[config.mk]
export PLATFORM = ihp-sg13g2
export DESIGN_NAME = wb_lfsr_master
export DESIGN_NICKNAME = d
export VERILOG_FILES = /design/src/rtl/wb_lfsr_master.sv
export SDC_FILE = /design/constraint.sdc
export NUM_CORES = 1
export LEC_CHECK = 0
export BUFFER_PORTS_ARGS = -buffer_cell sg13g2_buf_1
export CAP_MARGIN = 20
export CORE_MARGIN = 20
export CORE_UTILIZATION = 45
export CTS_BUF_LIST = sg13g2_buf_16
export DETAILED_ROUTE_END_ITERATION = 8
export PLACE_DENSITY = 0.64
export SLEW_MARGIN = 20
export SYNTH_ARGS = -nofsm -noshare
export SYNTH_HDL_FRONTEND = slang
export SYNTH_SLANG_ARGS = --single-unit
[constraint.sdc]
create_clock -name i_clk -period 8.55 [get_ports i_clk]
set_clock_uncertainty 0.15 [all_clocks]
set_input_delay 1.71 -clock i_clk [delete_from_list [all_inputs] [get_ports i_clk]]
set_output_delay 1.71 -clock i_clk [all_outputs]
set_load 0.05 [all_outputs]
[src/rtl/wb_lfsr_master.sv]
// Wishbone initiator for the LFSR peripheral: seeds it byte by byte, loads and
// runs it, then reads N single bits and presents them packed on a valid/ready port.
module wb_lfsr_master #(
  parameter int         TIMEOUT   = 15,
  parameter logic [7:0] CTRL_LOAD = 8'h03,
  parameter logic [7:0] CTRL_RUN  = 8'h00,
  parameter logic [2:0] RD_ADDR   = 3'b101
) (
  input  logic        i_clk,
  input  logic        i_reset,
  input  logic        i_start,
  input  logic [31:0] i_seed,
  input  logic [4:0]  i_nbits,
  output logic        o_busy,
  output logic [31:0] o_word,
  output logic        o_word_valid,
  input  logic        i_word_ready,
  output logic        o_timeout,
  output logic        o_wb_cyc,
  output logic        o_wb_stb,
  output logic        o_wb_we,
  output logic [2:0]  o_wb_addr,
  output logic [7:0]  o_wb_data,
  input  logic        i_wb_stall,
  input  logic        i_wb_ack,
  input  logic        i_wb_data,
  output logic [2:0]  o_state
);

  localparam logic [2:0] IDLE = 3'd0;
  localparam logic [2:0] SEED = 3'd1;
  localparam logic [2:0] LOAD = 3'd2;
  localparam logic [2:0] RUN  = 3'd3;
  localparam logic [2:0] READ = 3'd4;
  localparam logic [2:0] DONE = 3'd5;

  localparam int TW = $clog2(TIMEOUT + 1) + 1;

  // Host handshake: o_word is taken in any cycle where o_word_valid and
  // i_word_ready are both high; o_word and o_word_valid are held until then.
  logic [2:0]    state;
  logic [31:0]   seed_q;
  logic [4:0]    nbits_q;
  logic [4:0]    cnt;
  logic [31:0]   sr;
  logic          wait_ack;
  logic [TW-1:0] timer;
  logic [7:0]    next_byte;
  logic [31:0]   sr_next;

  assign o_state = state;
  assign sr_next = {sr[30:0], i_wb_data};

  always_comb begin
    next_byte = 8'h00;
    case (cnt[1:0])
      2'd0:    next_byte = seed_q[15:8];
      2'd1:    next_byte = seed_q[23:16];
      2'd2:    next_byte = seed_q[31:24];
      default: next_byte = seed_q[7:0];
    endcase
  end

  always_ff @(posedge i_clk or posedge i_reset) begin
    if (i_reset) begin
      state        <= IDLE;
      seed_q       <= '0;
      nbits_q      <= '0;
      cnt          <= '0;
      sr           <= '0;
      wait_ack     <= 1'b0;
      timer        <= '0;
      o_busy       <= 1'b0;
      o_word       <= '0;
      o_word_valid <= 1'b0;
      o_timeout    <= 1'b0;
      o_wb_cyc     <= 1'b0;
      o_wb_stb     <= 1'b0;
      o_wb_we      <= 1'b0;
      o_wb_addr    <= '0;
      o_wb_data    <= '0;
    end else begin
      o_timeout <= 1'b0;
      case (state)
        IDLE: begin
          if (i_start) begin
            state     <= SEED;
            seed_q    <= i_seed;
            nbits_q   <= i_nbits;
            cnt       <= '0;
            sr        <= '0;
            timer     <= '0;
            o_busy    <= 1'b1;
            o_wb_cyc  <= 1'b1;
            o_wb_stb  <= 1'b1;
            o_wb_we   <= 1'b1;
            o_wb_addr <= 3'd0;
            o_wb_data <= i_seed[7:0];
          end
        end
        SEED, LOAD, RUN, READ: begin
          if (o_wb_stb && !i_wb_stall) begin
            o_wb_stb <= 1'b0;
            wait_ack <= 1'b1;
          end
          if (wait_ack && i_wb_ack) begin
            wait_ack <= 1'b0;
            timer    <= '0;
            case (state)
              SEED: begin
                o_wb_stb <= 1'b1;
                o_wb_we  <= 1'b1;
                if (cnt == 5'd3) begin
                  state     <= LOAD;
                  cnt       <= '0;
                  o_wb_addr <= 3'd4;
                  o_wb_data <= CTRL_LOAD;
                end else begin
                  cnt       <= cnt + 5'd1;
                  o_wb_addr <= o_wb_addr + 3'd1;
                  o_wb_data <= next_byte;
                end
              end
              LOAD: begin
                state     <= RUN;
                o_wb_stb  <= 1'b1;
                o_wb_we   <= 1'b1;
                o_wb_addr <= 3'd4;
                o_wb_data <= CTRL_RUN;
              end
              RUN: begin
                state     <= READ;
                cnt       <= '0;
                o_wb_stb  <= 1'b1;
                o_wb_we   <= 1'b0;
                o_wb_addr <= RD_ADDR;
                o_wb_data <= 8'h00;
              end
              default: begin
                sr <= sr_next;
                if (cnt == nbits_q) begin
                  state        <= DONE;
                  o_wb_cyc     <= 1'b0;
                  o_word_valid <= 1'b1;
                  o_word       <= sr_next;
                end else begin
                  cnt      <= cnt + 5'd1;
                  o_wb_stb <= 1'b1;
                end
              end
            endcase
          end else if (timer == TW'(TIMEOUT)) begin
            // No ack in time: drop the bus and return without a word.
            state     <= IDLE;
            wait_ack  <= 1'b0;
            o_wb_cyc  <= 1'b0;
            o_wb_stb  <= 1'b0;
            o_busy    <= 1'b0;
            o_timeout <= 1'b1;
          end else begin
            timer <= timer + 1'b1;
          end
        end
        DONE: begin
          if (i_word_ready) begin
            state        <= IDLE;
            o_word_valid <= 1'b0;
            o_busy       <= 1'b0;
          end
        end
        default: state <= IDLE;
      endcase
    end
  end

endmodule

# Yosys cells after proc, flatten, opt, wreduce, memory -nomap -nowiden
# Index checks and enable logic that the tools add are counted.
dict set report word_totals {
  regBits 131
  inputBits 44
  out_inout_bits 52
}
dict set report classes {
  addsub 3
  eq_ne 28
  n_mux 60
  n_bitwise 1
  n_reduce_logical 27
}
# cell n
set op_table {}
lappend op_table {{$mux W31} 3}
lappend op_table {{$pmux W31 S2} 1}
lappend op_table {{$pmux W8 S2} 2}
lappend op_table {{$mux W5} 6}
lappend op_table {{$mux W3} 9}
lappend op_table {{$pmux W3 S3} 3}
lappend op_table {{$reduce_and A5 Y1} 5}
lappend op_table {{$mux W8} 3}
lappend op_table {{$pmux W8 S3} 1}
lappend op_table {{$mux W1} 22}
lappend op_table {{$pmux W5 S2} 2}
lappend op_table {{$reduce_and A4 Y1} 5}
lappend op_table {{$ne A3 B3 Y1 const B} 6}
lappend op_table {{$ne A2 B2 Y1 const B} 8}
lappend op_table {{$pmux W5 S3} 1}
lappend op_table {{$ne A4 B4 Y1 const B} 3}
lappend op_table {{$add A5 B1 Y5 const B} 2}
lappend op_table {{$pmux W1 S2} 5}
lappend op_table {{$eq A3 B2 Y1 const B} 2}
lappend op_table {{$eq A3 B3 Y1 const B} 2}
lappend op_table {{$ne A6 B6 Y1 const B} 1}
lappend op_table {{$pmux W3 S2} 1}
lappend op_table {{$reduce_and A2 Y1} 3}
lappend op_table {{$reduce_bool A3 Y1} 2}
lappend op_table {{18 further kinds} 21}

# Longest topological paths before layout
dict set report depth {
  word_depth 7
  mapped_depth 9
  ltp_nobuf 5
}

# Worst setup path after synthesis
# No wires, ideal clock.
dict set report synth_timing {
  path_type {input-to-reg}
  from {input port i_wb_ack}
  to {register o_word[0]}
  setup_ps 121
  arrival_ps 2351
  required_time_ps 8279
  slack_ps 5928
  path_stages 5
  path_cell_list {nand2_1 > nor3_2 > nand2_2 > buf_8 > mux2_1}
}
dict set report synth_between {
  elab_chain_len 2
}
# element line
set synth_rtl {}
lappend synth_rtl {{start: declaration} 25} ;# input logic i_wb_ack,
lappend synth_rtl {{$logic_and A1 B1 Y1} 106} ;# if (wait_ack && i_wb_ack) begin
lappend synth_rtl {{$reduce_and A4 Y1 (no source line)} -}
lappend synth_rtl {{end signal: assignment} 145} ;# o_word <= sr_next;
lappend synth_rtl {{end: declaration} 15} ;# output logic [31:0] o_word,
# No other way between the ends.
# A chain may end at the register's enable or synchronous reset.

==> results.toml <==
[run_status]
outcome = "complete, but fails checks"
violations = "max-fanout violations"

[power_and_ir_drop]
p_comb_frac = 0.192
power.density_nw_per_um2 = 206
p_sw_mw = 0.679
p_seq_frac = 0.424
p_int_mw = 2.17
power_mw = 2.85
switching_share = 0.238
leakagePower_nw = 718
clock_power_share = 0.385
ir_drop_uv = 2770

[detailed_routing]
metal2Wirelength_um = 10200
dr.pass1.iters = 4
wl_metal4_um = 272
highest_layer = "Metal4"
drtIter0Drc = 155
wl_per_cell_um = 27.6
drc = 0
vias = 4214
ant_nets = 0
metal3WireLength_um = 8760
wirelength_um = 19200
drt-vias-per-instance = 6.05

[critical_path]
cp_slowest_cell = "buf_1"
end_kind = "asynchronous set/reset pin"
path_buf_inv = 8
max_stage_delay_ns = 0.25
worstPathArrival_ns = 3.28
worstSetupPathType = "input port to asynchronous set/reset pin"
cp-start-kind = "input port"
crit_family = "buffers and inverters"
cp_common_cell = "buf_1"
cp.required_ns = 8.51
crit_chain = "buf_1 -> inv_1 -> buf_1 -> buf_1 -> buf_1 -> buf_1 -> buf_1 -> buf_1"
path_max_fanout = 8

[placement]
dp_cells = 644
post_dp_cell_area_um2 = 11600
gp_congestion = 0.545
hpwlAfterDp_um = 14400
preCtsSetupSlack_ns = 4.93
port_buffers = 95

[yosys]
synth_area_um2 = 10900
syn_inst = 530
netlist_top_cells_area = "dfrbpq_1 59%, mux2_1 12%, nand2_1 4.9%"
synth_flop_cell = "dfrbpq_1"
synth_warnings = 1
synth-compound-area-share = 0.0911
synth_top_cell_area_share = 0.586
synth-seq-area-share = 0.586
synth_area_leader_cell = "dfrbpq_1"
ys_types = 32
synth-simple-area-share = 0.119
synth_seq_cells = 131
synth.area.mux_share = 0.144
syn_area_per_cell_um2 = 20.7
synth_xor_area_frac = 0.0119
synth_comb_area_leader = "multiplexers"
syn-num-nets = 574

[die]
rows = 40
tap_cells = 0
die_area_um2 = 38400
ioPinCount = 96
core_region_area_um2 = 23500
die_x_um = 196
die_h_um = 196
start_util = 0.466

[sta]
rsz0062_at_grt = "no"
setup-violations-final = 0
timing.final.hold_violations = 0
max_freq_mhz = 302
timing.final.crit_share = 0.388
setup_tns_ns = 0
maxSlewViolCount = 0
finalWorstSetupSlack_ns = 5.23
hold_ws_ns = 0.142
slew_headroom = 0.823
tightest_slew_ns = 0.443
period_needed_ns = 3.32
drv_fanout = 1

[global_route]
grt_max_degree = 17
grt_pass1_vias = 4502
gr-usage-all-layers = 0.0684
antenna_found_initial = 0
grt_pass1_wl_um = 30300
overflow = 0

[layout]
multi_input_area_um2 = 4010
final_cell_mix = "152 x buf_1, 131 x dfrbpq_1, 74 x nand2_1, 70 x mux2_1, 53 x o21ai_1"
finalNetCount = 739
seqCellArea_um2 = 6420
layout-drive-gt1-share = 0.0862
final_area_um2 = 13900
stdcell_count = 696
diodes = 0
final_common_cell = "buf_1"
utilization = 0.590
nFillCells = 1178
area_growth_pct = 26.6

[cts]
cts_hold_buf = 0
root_buffer = "buf_16"
cts-resized-gates = 0
htreeDepth = 5
numCtsBuffers = 49
clkLatencyLatePin_ns = 0.29
cts.sinks = 131
postCtsSetupRepairBufs = 0
cts_buffer_depth = 3
clkSlewWorstSetupHoldPaths_ns = 0.02
cts_tree = "built"

[run]
drv_cap = 0

[min_path]
hold_path.class = "flip-flop to flip-flop"
worst min-delay path, stage by stage (launching register included):
cell and delay [ns]:
dfrbpq_1 0.18, nand2_1 0.04, o21ai_1 0.04
cells by family (layout without fill, tap and decap cells):
logic type	count (synthesis)	in the layout
and+or+nand+nor	155	155
buffers and inverters	55	221
DFF	131	131
muxes	78	78
xor gates and xnor gates	9	9
AOI/OAI and AO/OA	102	102
cell type report:
| type | instances | area share |
|---|---|---|
| Clock buffer | 49 | 0.160 |
| Clock inverter | 3 | 0.00118 |
| Inverter | 17 | 0.00668 |
| Multi-Input combinational cell | 344 | 0.289 |
| Sequential cell | 131 | 0.463 |
| Timing Repair Buffer | 152 | 0.0796 |
flip-flops by register name, indices dropped and copies added (netlist names), 3 cells and up:
name       flops
cnt            5
nbits_q        5
o_state        3
seed_q        32
o_wb_data      8
o_word        32
o_wb_addr      3
sr            31
timer          5
final timing paths:
check | from | to | slack, ns | cells after the start
hold reg to reg | sr[5] | sr[5] | 0.14 | 2
min in group asynchronous | i_reset | seed_q[30] | 1.58 | 2
setup reg to reg | o_state[2] | seed_q[26] | 6.46 | 8
setup / recovery | i_reset | o_word[24] | 5.23 | 8
max in group i_clk | i_start | seed_q[26] | 5.43 | 8
hold / removal | sr[5] | sr[5] | 0.14 | 2
cells in the mapped netlist (6+ instances only):
library cell,n
inv_1,17
mux4_1,8
nand3_1,9
dfrbpq_1,131
o21ai_1,53
a21oi_1,25
nand2b_1,6
buf_1,9
nand2_1,74
or2_1,7
nor2_1,22
buf_2,19
mux2_1,70
a22oi_1,15
power by group through the flow:
stage          Clock, mW  Sequential [mW]  Combinational, mW
2_1_floorplan          0             1.25              0.396
3_3_place_gp           0             1.21              0.537
3_5_place_dp           0             1.22              0.545
4_1_cts             1.10             1.21              0.549
5_1_grt             1.14             1.23              0.601
6_report            1.10             1.21              0.547
layer usage:
metal | vias to the layer above | GRT usage
Metal3 | 48 | 0.111
Metal1 | 2298 | -
Metal4 | 0 | 0.00103
Metal2 | 1868 | 0.167
Metal5 | - | 0
Power figures use the tool's default switching activity.
